==> src/rtl/actuator_pkg.sv <==
`default_nettype none
// ---------------------------------------------------------------------------
// actuator_pkg : state and command encodings shared by the H-bridge driver
// Revision 1.0
// ---------------------------------------------------------------------------
package actuator_pkg;

  typedef enum logic [1:0] {
    IDLE = 2'd0,
    FWD  = 2'd1,
    REV  = 2'd2,
    DEAD = 2'd3
  } state_t;

  localparam logic [1:0] CMD_STOP = 2'b00;
  localparam logic [1:0] CMD_FWD  = 2'b01;
  localparam logic [1:0] CMD_REV  = 2'b10;

  // 2'b11 is an illegal request and is treated the same as stop.
  function automatic state_t cmd_to_state(input logic [1:0] cmd);
    state_t st;
    case (cmd)
      CMD_FWD: st = FWD;
      CMD_REV: st = REV;
      default: st = IDLE;
    endcase
    return st;
  endfunction

endpackage
`default_nettype wire

==> src/rtl/actuator_hold_driver_hold_timer.sv <==
`default_nettype none
// ---------------------------------------------------------------------------
// hold_timer : saturating up-counter with sync clear, enable and term match
// Revision 1.0
// ---------------------------------------------------------------------------
module hold_timer #(
  parameter int WIDTH = 8
) (
  input  logic             clk,
  input  logic             reset,
  input  logic             clr,
  input  logic             en,
  input  logic [WIDTH-1:0] term,
  output logic             at_term,
  output logic             pre_term
);

  logic [WIDTH-1:0] count_q;
  logic [WIDTH-1:0] count_d;
  logic [WIDTH:0]   count_inc;

  always_comb begin
    count_inc = {1'b0, count_q} + {{WIDTH{1'b0}}, 1'b1};
    count_d   = count_q;
    if (clr) begin
      count_d = '0;
    end else if (en && (count_q != term)) begin
      count_d = count_inc[WIDTH-1:0];
    end
  end

  always_ff @(posedge clk) begin
    if (reset) begin
      count_q <= '0;
    end else begin
      count_q <= count_d;
    end
  end

  assign at_term  = (count_q == term);
  // The next enabled increment lands on term.
  assign pre_term = (count_inc == {1'b0, term});

endmodule
`default_nettype wire

==> src/rtl/actuator_hold_driver.sv <==
`default_nettype none
// ---------------------------------------------------------------------------
// actuator_hold_driver : H-bridge enable driver with minimum hold and dead-time
// Optional fault latch enabled by defining FAULT_LATCH_EN.
// Revision 1.0
// ---------------------------------------------------------------------------
module actuator_hold_driver
  import actuator_pkg::*;
#(
  parameter int MIN_HOLD    = 255,
  parameter int DEAD_CYCLES = 16
) (
  input  logic       clk,
  input  logic       reset,
  input  logic [1:0] cmd,
  input  logic       fault,
  output logic       drive_fwd,
  output logic       drive_rev,
  output logic       busy,
  output logic       faulted
);

  localparam int MAX_TERM = (MIN_HOLD > DEAD_CYCLES) ? MIN_HOLD : DEAD_CYCLES;
  localparam int CNT_W    = $clog2(MAX_TERM + 1);
  localparam logic [CNT_W-1:0] HOLD_TERM = CNT_W'(MIN_HOLD - 1);
  localparam logic [CNT_W-1:0] DEAD_TERM = CNT_W'(DEAD_CYCLES - 1);

  state_t           state_q, state_d;
  state_t           req_state;
  logic             drive_fwd_q, drive_fwd_d;
  logic             drive_rev_q, drive_rev_d;
  logic             busy_q, busy_d;
  logic             faulted_q, faulted_d;
  logic             timer_clr, timer_en;
  logic [CNT_W-1:0] timer_term;
  logic             at_term, pre_term;

`ifndef FAULT_LATCH_EN
  logic unused_fault;
  assign unused_fault = fault;
`endif

  hold_timer #(
    .WIDTH (CNT_W)
  ) u_hold_timer (
    .clk      (clk),
    .reset    (reset),
    .clr      (timer_clr),
    .en       (timer_en),
    .term     (timer_term),
    .at_term  (at_term),
    .pre_term (pre_term)
  );

  always_comb begin
    req_state  = cmd_to_state(cmd);
    state_d    = state_q;
    timer_en   = 1'b0;
    timer_term = HOLD_TERM;

    case (state_q)
      IDLE: state_d = req_state;
      FWD, REV: begin
        timer_en = 1'b1;
        if (at_term && (req_state != state_q)) begin
          state_d = DEAD;
        end
      end
      DEAD: begin
        timer_en   = 1'b1;
        timer_term = DEAD_TERM;
        if (at_term) begin
          state_d = req_state;
        end
      end
      default: state_d = IDLE;
    endcase

`ifdef FAULT_LATCH_EN
    // Safety outranks the hold time: a fault drops the pins immediately.
    faulted_d = faulted_q | fault;
    if (faulted_d) begin
      state_d = IDLE;
    end
`else
    faulted_d = 1'b0;
`endif

    // One counter serves both phases, so it restarts on every state entry.
    timer_clr = (state_d != state_q) || (state_q == IDLE);

    drive_fwd_d = (state_d == FWD);
    drive_rev_d = (state_d == REV);
    busy_d      = 1'b0;
    if (state_d == DEAD) begin
      busy_d = 1'b1;
    end else if ((state_d == FWD) || (state_d == REV)) begin
      if (state_d != state_q) begin
        busy_d = (HOLD_TERM != '0);
      end else begin
        busy_d = !(at_term || pre_term);
      end
    end
  end

  always_ff @(posedge clk) begin
    if (reset) begin
      state_q     <= IDLE;
      drive_fwd_q <= 1'b0;
      drive_rev_q <= 1'b0;
      busy_q      <= 1'b0;
      faulted_q   <= 1'b0;
    end else begin
      state_q     <= state_d;
      drive_fwd_q <= drive_fwd_d;
      drive_rev_q <= drive_rev_d;
      busy_q      <= busy_d;
      faulted_q   <= faulted_d;
    end
  end

  assign drive_fwd = drive_fwd_q;
  assign drive_rev = drive_rev_q;
  assign busy      = busy_q;
  assign faulted   = faulted_q;

endmodule
`default_nettype wire

==> config.mk <==
export PLATFORM = ihp-sg13g2
export DESIGN_NAME = actuator_hold_driver
export DESIGN_NICKNAME = d
export VERILOG_FILES = /design/src/rtl/actuator_pkg.sv /design/src/rtl/actuator_hold_driver_hold_timer.sv /design/src/rtl/actuator_hold_driver.sv
export SDC_FILE = /design/constraint.sdc
export NUM_CORES = 1
export LEC_CHECK = 0
export ABC_AREA = 1
export BUFFER_PORTS_ARGS = -buffer_cell sg13g2_buf_2
export CAP_MARGIN = 20
export CORE_MARGIN = 20
export CORE_UTILIZATION = 45
export DETAILED_ROUTE_END_ITERATION = 8
export PLACE_DENSITY = 0.64
export SKIP_LAST_GASP = 1
export SLEW_MARGIN = 5
export SYNTH_ARGS = -nofsm -noshare
export SYNTH_HDL_FRONTEND = slang
export SYNTH_HIERARCHICAL = 1
export SYNTH_SLANG_ARGS = --single-unit
==> constraint.sdc <==
create_clock -name clk -period 2.6 [get_ports clk]
set_clock_uncertainty 0.05 [all_clocks]
set_input_delay 0.39 -clock clk [delete_from_list [all_inputs] [get_ports clk]]
set_output_delay 0.39 -clock clk [all_outputs]
set_load 0.02 [all_outputs]
==> run summary, run 1 <==
Root Buffer -> buf_2
IO Port Bufs -> 6
RD Place Congestion -> 0.468
most frequent cells in the layout -> nand2_1 (24), nor2_1 (17), tiehi (16)
HPWL after DPL -> 2.16 mm
WHS Path Cells -> 2
period utilisation layout -> 81.6%
max-fanout violation count -> 0
delay-heaviest family, CP -> simple AND/OR/NAND/NOR gates
Setup Fix Bufs, Post-CTS -> 0
Max Transition Viols Final -> 0
peak supply drop -> 1.70 mV
unrepaired setup endpoints after global routing -> false
nets -> 176
critical path's largest stage delay -> 260 ps
Well-Tap Cells -> 0
initial antenna violation count -> 0
cell chain of the critical path -> nand2_2 -> buf_1 -> xnor2_1 -> nand2_1 -> nor2_1 -> nand2_1 -> inv_1 -> inv_1 -> nor2_2 -> nor2_2 -> nor2b_2 -> inv_1 -> nand3_1 -> nand3_1 -> nor2_1 -> inv_1 -> nor3_1
syn_area_per_cell -> 12.7 sq um
minimum clock period -> 2120 ps
Primary FF master, synth -> dfrbpq_1
CTS clk-pin slew, worst paths -> 80 ps
Total Power -> 460 uW
die width -> 104 microns
Final Hold Fails -> 0
Worst R2R Path Depth -> 17
r2r setup slk -> 480 ps
row cnt -> 16
dpl cell area -> 2000 sq um
vias in the first global route -> 829
Crit Path Class -> register to register
YS warnings -> 4
CP max-delay cell -> dfrbpq_1
Worst Hold Launch -> u_hold_timer/count_q[4]$_SDFFE_PP0P_
drt first-iter violations -> 37
post-cts sizing count -> 0
CTS tree -> done
Most Frequent Cell on Critical Path -> inv_1
post-route ant nets -> 0
Endpoint, Worst Hold -> u_hold_timer/count_q[4]$_SDFFE_PP0P_
DRC -> 0
grt ovf -> 0
Layout area overhead -> 10.7%
Synth Instances -> 145
startpoint types -> register
pwr/cell area -> 226 nW/um^2
leakage -> 0.116 uW
CP max FO -> 7
hold crit path type -> register to register
CP endpoint kind -> register
outcome -> finished, final reports clean
max_cap viols -> 0
routed vias -> 863
core footprint -> 3830 sq um
Clk Latency, worst-skew pair -> 170 ps
crit path DAT -> 2120 ps
CTS Sinks -> 13
fmax -> 471 MHz
Post-Route WL -> 2.67 mm
Rel. slew slack -> 89.3%
drt first pass iters -> 4
pin count of the biggest net entering global routing -> 8
DIE AREA -> 10800 sq um
ANT cells -> 0
first-pass GRT wire length -> 4.54 mm
most common library cell in the layout ignoring fill and taps -> nand2_1
worst path required time -> 2600 ps
Reg area -> 637 sq um
DIE HEIGHT -> 104 microns
post-synth cell types -> 21
Total Routing Usage GR -> 3.77%
Routed WL per cell -> 15.7 microns
CTS Hold Bufs -> 0
pre-CTS setup slack -> 474 ps
# setup viols final -> 0
worst-margin pin slew -> 268 ps
area of the mapped netlist -> 1840 sq um
footprint of the multi-input gates -> 1060 sq um
TritonCTS Buffers -> 3
final instance area -> 2030 sq um
initial core utilization -> 47.9%
Max clock buf depth -> 2
Synth Register Bits -> 13
Final TNS setup -> 0 ps
H-tree depth -> 1
Worst R2R End -> u_hold_timer/count_q[0]$_SDFFE_PP0P_
via density per instance -> 5.08
Fill cells -> 242
# IOs -> 9
setup ws final -> 477 ps
RR Startpoint -> state_q[0]$_SDFF_PP0_
share of post-route cells with drive strength above 1 -> 20.6%
Seq/Total Area, Yosys -> 34.7%
Crit path buffers/inverters -> 5
## where the power goes
group | switching [uW] | internal [uW]
sequential | 6.69 | 284
clock | 41.7 | 24.4
combinational | 66.2 | 37.3
total | 115 | 346
## stage by stage
step | util (%) | hold WS [ps] | std cells
2_1_floorplan | - | 245 | 159
3_3_place_gp | 52.2 | 262 | 166
3_5_place_dp | 52.2 | 262 | 166
4_1_cts | 53.0 | 285 | 170
5_1_grt | 53.0 | 299 | 170
6_report | 53.0 | 284 | 170
## metal layers
metal	share of wire, %	track usage [%]	routed length, microns
Metal5	0	0	0
Metal4	4.3	0	114
Metal3	44	5.95	1180
Metal2	52	9.61	1380
## flip-flops by register name (all words and copies together) (netlist names)
register              count
drive_rev                 1
drive_fwd                 1
busy                      1
state_q                   2
u_hold_timer/count_q      8
## kinds of logic after synthesis
kind of cell,count (synthesis),synth area share [%]
and+or+nand+nor,76,35.6
AOI/OAI and AO/OA,19,10.3
buffers and inverters,19,6.42
xor gates and xnor gates,15,11.9
DFF,13,34.7
other,3,1.19
## Yosys cell counts (2+ instances only)
cell | count | area (sq um)
nand3_1 | 6 | 54.4
nor2b_2 | 3 | 38.1
inv_2 | 4 | 29.0
dfrbpq_1 | 13 | 637
nand2_2 | 11 | 120
nor2b_1 | 6 | 54.4
a21oi_1 | 10 | 90.7
xnor2_1 | 14 | 203
nand2_1 | 24 | 174
a21oi_2 | 3 | 43.5
o21ai_1 | 6 | 54.4
nor3_1 | 4 | 36.3
tiehi | 2 | 14.5
inv_1 | 13 | 70.8
nor2_1 | 17 | 123
nor2_2 | 4 | 43.5
## worst min-delay path, cell delays in order, from the launching register on
cell and delay [ps]:
dfrbpq_1 220, a21oi_1 50, nor2_1 40
## cell type report
type                       count  share of cell area (%)
inverter                      18                    5.45
clock inverter                 1                   0.268
clock buffer                   3                    1.34
tie                           17                    6.07
sequential                    13                    31.3
multi-input combinational    110                    52.1
timing repair buffer           8                    3.39
## worst max-delay path by stage
stage	startpoint	end	slack, ps	cells past startpoint
floorplan	state_q[1]$_SDFF_PP0_	u_hold_timer/count_q[0]$_SDFFE_PP0P_	860	17
CTS	state_q[0]$_SDFF_PP0_	u_hold_timer/count_q[0]$_SDFFE_PP0P_	440	17
detailed placement	state_q[0]$_SDFF_PP0_	u_hold_timer/count_q[0]$_SDFFE_PP0P_	470	17
global placement	state_q[1]$_SDFF_PP0_	u_hold_timer/count_q[0]$_SDFFE_PP0P_	480	17
finish	state_q[0]$_SDFF_PP0_	u_hold_timer/count_q[0]$_SDFFE_PP0P_	480	17
global route	state_q[0]$_SDFF_PP0_	u_hold_timer/count_q[0]$_SDFFE_PP0P_	200	17
(Power assumes the default switching activity.)
==> inputs of run 2 (changes only) <==
--- a/config.mk
+++ b/config.mk
@@ -5,7 +5,7 @@
 export SDC_FILE = /design/constraint.sdc
 export NUM_CORES = 1
 export LEC_CHECK = 0
-export ABC_AREA = 1
+export ABC_AREA = 0
 export BUFFER_PORTS_ARGS = -buffer_cell sg13g2_buf_2
 export CAP_MARGIN = 20
 export CORE_MARGIN = 20
==> constraint.sdc (replaced) <==
create_clock -name clk -period 2.1 [get_ports clk]
set_clock_uncertainty 0.05 [all_clocks]
set_input_delay 0.315 -clock clk [delete_from_list [all_inputs] [get_ports clk]]
set_output_delay 0.315 -clock clk [all_outputs]
set_load 0.02 [all_outputs]
==> run 2 against run 1 <==
Non-clock buffer count up 6. Flip-flop and latch count unchanged. Design area up 0.71%. Sequential share of layout area down 0.22 points. Critical endpoint is now drive_fwd$_SDFF_PP0_. Die area up 1.9%. Total power up 13%. Combinational power down 15%. Fmax up 18%. Area after synthesis up 3.1%. Hold slack worse by 41 ps. Core utilization down 0.42 points.
==> run summary, run 2 <==
Clock Power Share -> 15.5%
final instance area -> 2050 sq um
mux contribution to synthesized area -> 0.959%
Simple-Gate Fraction of Synth Area -> 28.2%
unrepaired setup endpoints after global routing -> false
Crit path buffers/inverters -> 2
Layout area overhead -> 8.15%
Post-Route WL -> 2.82 mm
dpl cell area -> 2010 sq um
DRC -> 0
Most Frequent Cell on Critical Path -> a21oi_1
cell chain of the critical path -> nand2_1 -> buf_2 -> xor2_1 -> nor4_2 -> and2_1 -> buf_1 -> nor2b_1 -> a21oi_1 -> a21oi_1 -> nor2_1
Synth Instances -> 133
share of post-route cells with drive strength above 1 -> 10.7%
crit path DAT -> 1790 ps
Synth Register Bits -> 13
TritonCTS Buffers -> 3
Crit Path Class -> register to register
Setup Fix Bufs, Post-CTS -> 0
via density per instance -> 5.72
grt ovf -> 0
max reg flops -> 8
post-cts sizing count -> 0
Reg area -> 637 sq um
startpoint types -> register
DIE HEIGHT -> 105 microns
pin count of the biggest net entering global routing -> 9
syn_area_per_cell -> 14.2 sq um
ANT cells -> 0
Pint -> 410 uW
CTS Hold Bufs -> 0
leakage -> 0.120 uW
most frequent cell after synthesis -> a21oi_1
CP endpoint kind -> register
Top Registers -> u_hold_timer/count_q: 8 flops, state_q: 2 flops
Fill cells -> 233
Util after Layout -> 52.6%
worst path required time -> 2100 ps
Routed WL per cell -> 17.7 microns
WHS Path Cells -> 2
initial antenna violation count -> 0
Max clock buf depth -> 2
IO Port Bufs -> 6
drt first-iter violations -> 35
most common library cell in the layout ignoring fill and taps -> tiehi
CTS clk-pin slew, worst paths -> 80 ps
H-tree depth -> 1
worst-margin pin slew -> 267 ps
most frequent cells in the layout -> tiehi (18), a21oi_1 (14), dfrbpq_1 (13)
Primary FF master, synth -> dfrbpq_1
Seq/Total Area, Yosys -> 33.7%
# setup viols final -> 0
Worst R2R Path Depth -> 10
Final TNS setup -> 0 ps
Clk Latency, worst-skew pair -> 170 ps
max-fanout violation count -> 0
core footprint -> 3890 sq um
Max Transition Viols Final -> 0
period utilisation layout -> 85.4%
fmax -> 558 MHz
Flop pwr share -> 67.5%
footprint of the multi-input gates -> 1080 sq um
outcome -> finished, final reports clean
first-pass GRT wire length -> 4.74 mm
Synth area leaders -> dfrbpq_1 (34%), xnor2_1 (8.4%), a21oi_1 (6.7%), nor2_1 (4.2%), buf_8 (3.7%)
Top reg by flops -> u_hold_timer/count_q
nets -> 165
Comb power frac -> 16.9%
die width -> 105 microns
CTS tree -> done
compound-gate portion of the synthesized area -> 16.5%
peak supply drop -> 2.12 mV
CTS Sinks -> 13
post-synth cell types -> 33
Total Routing Usage GR -> 3.78%
hold crit path type -> input pin to register
Well-Tap Cells -> 0
largest family of logic cells by synthesized area -> simple AND/OR/NAND/NOR gates
post-route ant nets -> 0
area leader, netlist -> dfrbpq_1
most frequent cells after synthesis -> a21oi_1 (14), dfrbpq_1 (13), nor2_1 (11), xnor2_1 (11), nand2_1 (9)
post-synthesis xor/xnor area fraction -> 11.5%
delay-heaviest family, CP -> simple AND/OR/NAND/NOR gates
CP max FO -> 8
YS warnings -> 4
routed vias -> 910
DIE AREA -> 11000 sq um
# IOs -> 9
pwr/cell area -> 254 nW/um^2
CP max-delay cell -> nor4_2
vias in the first global route -> 870
critical path's largest stage delay -> 280 ps
RD Place Congestion -> 0.494
post-synth top area share -> 33.7%
HPWL after DPL -> 2.27 mm
Final Hold Fails -> 0
initial core utilization -> 48.6%
area of the mapped netlist -> 1890 sq um
Root Buffer -> buf_2
Sw Ratio -> 21.1%
drt first pass iters -> 4
Rel. slew slack -> 89.3%
max_cap viols -> 0
minimum clock period -> 1790 ps
row cnt -> 16
CP Depth -> 10
Net Sw Power -> 110 uW
-- run 2: per-stage QoR --
| step | total power (uW) | hold slack [ps] | instances | setup WS, ps |
|---|---|---|---|---|
| global route | 544 | 227 | 159 | 119 |
| finish | 520 | 242 | 159 | 308 |
| CTS | 525 | 237 | 159 | 300 |
| detailed placement | 446 | 304 | 155 | 340 |
| global placement | 443 | 287 | 155 | 371 |
| floorplan | 433 | 258 | 149 | 228 |
-- run 2: cell type report --
class	instances	share of cell area, %
inverter	8	2.13
sequential	13	31.1
timing repair buffer	14	5.59
clock buffer	3	1.33
clock inverter	1	0.266
multi-input combinational	101	52.8
tie	19	6.74
-- run 2: worst register-to-register path, stage delays in order (launching register included) --
cell and delay (ps):
dfrbpq_1 240, nand2_1 190, buf_2 170, xor2_1 120, nor4_2 280, and2_1 180, buf_1 160, nor2b_1 70
a21oi_1 70, a21oi_1 80, nor2_1 60
-- run 2: path summary, 6_finish.rpt --
kind | start | to | slack (ps)
worst max-delay path | state_q[1]$_SDFF_PP0_ | drive_fwd$_SDFF_PP0_ | 310
worst min-delay path | reset | state_q[0]$_SDFF_PP0_ | 240
worst max register to register | state_q[1]$_SDFF_PP0_ | drive_fwd$_SDFF_PP0_ | 310
worst min register to register | u_hold_timer/count_q[5]$_SDFFE_PP0P_ | u_hold_timer/count_q[5]$_SDFFE_PP0P_ | 320
-- run 2: kinds of logic after synthesis --
group / after synthesis
other: 3
AO/OA/AOI/OAI: 31
buffers and inverters: 16
multiplexers: 1
flip-flops: 13
XOR/XNOR: 15
AND/OR/NAND/NOR: 54
-- run 2: power groups by stage --
stage | clock, uW | combinational (uW) | sequential (uW)
6_report | 80.9 | 88.1 | 351
5_1_grt | 94.2 | 99.1 | 351
4_1_cts | 86.3 | 88.1 | 351
3_5_place_dp | 0 | 87.8 | 359
3_3_place_gp | 0 | 84.5 | 358
2_1_floorplan | 0 | 72.3 | 361
-- run 2: metal layers --
layer   share of wire [%]  global-route usage [%]  up-vias  routed length [microns]
Metal5                  0                       0        -                        0
Metal4                1.9                       0        0                       53
Metal3                 37                    5.07       14                     1040
Metal2                 61                    10.8      394                     1730
Metal1                  -                       -      502                        -
==> inputs of run 3 (changes only) <==
--- a/config.mk
+++ b/config.mk
@@ -8,10 +8,10 @@
 export ABC_AREA = 0
 export BUFFER_PORTS_ARGS = -buffer_cell sg13g2_buf_2
 export CAP_MARGIN = 20
-export CORE_MARGIN = 20
-export CORE_UTILIZATION = 45
+export CORE_AREA = 20 20 83 86
 export DETAILED_ROUTE_END_ITERATION = 8
-export PLACE_DENSITY = 0.64
+export DIE_AREA = 0 0 103 106
+export PLACE_DENSITY = 0.68
 export SKIP_LAST_GASP = 1
 export SLEW_MARGIN = 5
 export SYNTH_ARGS = -nofsm -noshare
==> run 3 against run 2 <==
Cell count grew 0.63%. Sequential share of layout area shrank 0.083 points. Critical path depth is the same. Critical endpoint unchanged. Core utilization grew 1.8 points. Worst setup slack gained 26 ps. Total power shrank 0.21%. Flip-flop and latch count is the same. Via count shrank 0.11%. Hold slack gained 7.1 ps. Wire length grew 0.99%.
==> run summary, run 3 (synthesized netlist as in run 2, its figures left out) <==
outcome -> finished, final reports clean
CTS Sinks -> 13
Final Hold Fails -> 0
first-pass GRT wire length -> 4.87 mm
Worst Hold Launch -> reset
via density per instance -> 5.68
share of post-route cells with drive strength above 1 -> 10.0%
row cnt -> 16
initial antenna violation count -> 0
DIE HEIGHT -> 106 microns
RR Startpoint -> state_q[1]$_SDFF_PP0_
Final TNS setup -> 0 ps
Metal3 Use GR -> 4.44%
Crit Path Class -> register to register
grt ovf -> 0
pin count of the biggest net entering global routing -> 9
Layout area overhead -> 8.44%
# IOs -> 9
final instance area -> 2050 sq um
Clock Power Share -> 15.2%
HPWL after DPL -> 2.31 mm
most common library cell in the layout ignoring fill and taps -> tiehi
fmax -> 566 MHz
routed vias -> 909
Metal4 wire length -> 23 microns
ANT cells -> 0
nets -> 166
Routed WL per cell -> 17.8 microns
Metal2 Use GR -> 12.3%
RD Place Congestion -> 0.498
initial core utilization -> 50.1%
Metal3 wire length -> 1.02 mm
crit path DAT -> 1770 ps
hold crit path type -> input pin to register
CTS clk-pin slew, worst paths -> 80 ps
Metal2 WL -> 1.81 mm
drt first pass iters -> 4
Top reg by flops -> u_hold_timer/count_q
Setup crit start -> state_q[1]$_SDFF_PP0_
Fill cells -> 229
worst-margin pin slew -> 255 ps
Flop pwr share -> 67.7%
Net Sw Power -> 108 uW
die width -> 103 microns
post-cts sizing count -> 0
CTS Hold Bufs -> 0
# setup viols final -> 0
Setup Fix Bufs, Post-CTS -> 0
CTS tree -> done
Max clock buf depth -> 2
leakage -> 0.113 uW
Placed Cells -> 156
peak supply drop -> 2.79 mV
most frequent cells in the layout -> tiehi (18), a21oi_1 (14), dfrbpq_1 (13)
GR Util Metal4 -> 0%
TritonCTS Buffers -> 3
dpl cell area -> 2020 sq um
minimum clock period -> 1770 ps
Pint -> 411 uW
drt first-iter violations -> 55
Max Transition Viols Final -> 0
pwr/cell area -> 253 nW/um^2
H-tree depth -> 1
final cell count without fillers -> 160
CP max FO -> 8
Well-Tap Cells -> 0
CP endpoint kind -> register
most used routing layer -> Metal2
Comb power frac -> 17.1%
Top Registers -> u_hold_timer/count_q: 8 flops, state_q: 2 flops
post-route ant nets -> 0
Sw Ratio -> 20.9%
unrepaired setup endpoints after global routing -> false
max_cap viols -> 0
Root Buffer -> buf_2
Total Routing Usage GR -> 3.87%
Rel. slew slack -> 89.8%
max-fanout violation count -> 0
core footprint -> 3770 sq um
startpoint types -> register
Clk Latency, worst-skew pair -> 170 ps
DIE AREA -> 10900 sq um
worst path required time -> 2100 ps
period utilisation layout -> 84.1%
Post-Route WL -> 2.85 mm
IO Port Bufs -> 6
vias in the first global route -> 854
max reg flops -> 8
DRC -> 0
## run 3: cell count changes in the layout (fill, tap and decap cells not counted), sizes merged
cell  previous run  this run
buf             17        18
## run 3: layout make-up
class                      instances  area (sq um)  area share [%]
multi-input combinational        101          1080            52.7
sequential                        13           637            31.0
tie                               19           138            6.72
timing repair buffer              15           120            5.84
inverter                           8          43.5            2.12
clock buffer                       3          27.2            1.33
clock inverter                     1          5.44           0.265
## run 3: through the flow
stage	utilization (%)	setup WS, ps	hold slack (ps)	power [uW]
finish	54.4	334	249	519
global route	54.4	148	239	539
CTS	54.4	338	241	522
detailed placement	53.5	370	296	447
global placement	53.5	386	285	442
floorplan	-	228	258	433
## run 3: worst max-delay path, stage by stage, from the launching register on
cell and delay (ps):
dfrbpq_1 230, nand2_1 240, buf_1 180, xnor2_1 130, and4_1 240, and2_1 150, buf_1 160, nor2b_1 70
a21oi_1 70, a21oi_1 70, nor2_1 50
## run 3: path summary, 6_finish.rpt
path | endpoint | slack, ps | cells past startpoint
min reg2reg | u_hold_timer/count_q[3]$_SDFFE_PP0P_ | 310 | 2
max | drive_fwd$_SDFF_PP0_ | 330 | 10
min | state_q[1]$_SDFF_PP0_ | 250 | 2
max reg2reg | drive_fwd$_SDFF_PP0_ | 330 | 10
## run 3: routing by layer
| layer | up-vias | part of all wire [%] |
|---|---|---|
| Metal5 | - | 0 |
| Metal4 | 0 | 0.81 |
| Metal3 | 9 | 36 |
| Metal2 | 400 | 63 |
| Metal1 | 500 | - |
## run 3: power groups by stage
stage	sequential, uW	clock [uW]	combinational (uW)
2_1_floorplan	361	0	72.3
3_3_place_gp	358	0	84.3
3_5_place_dp	358	0	88.4
4_1_cts	351	82.5	88.7
5_1_grt	351	89.2	98.5
6_report	351	79.1	88.7
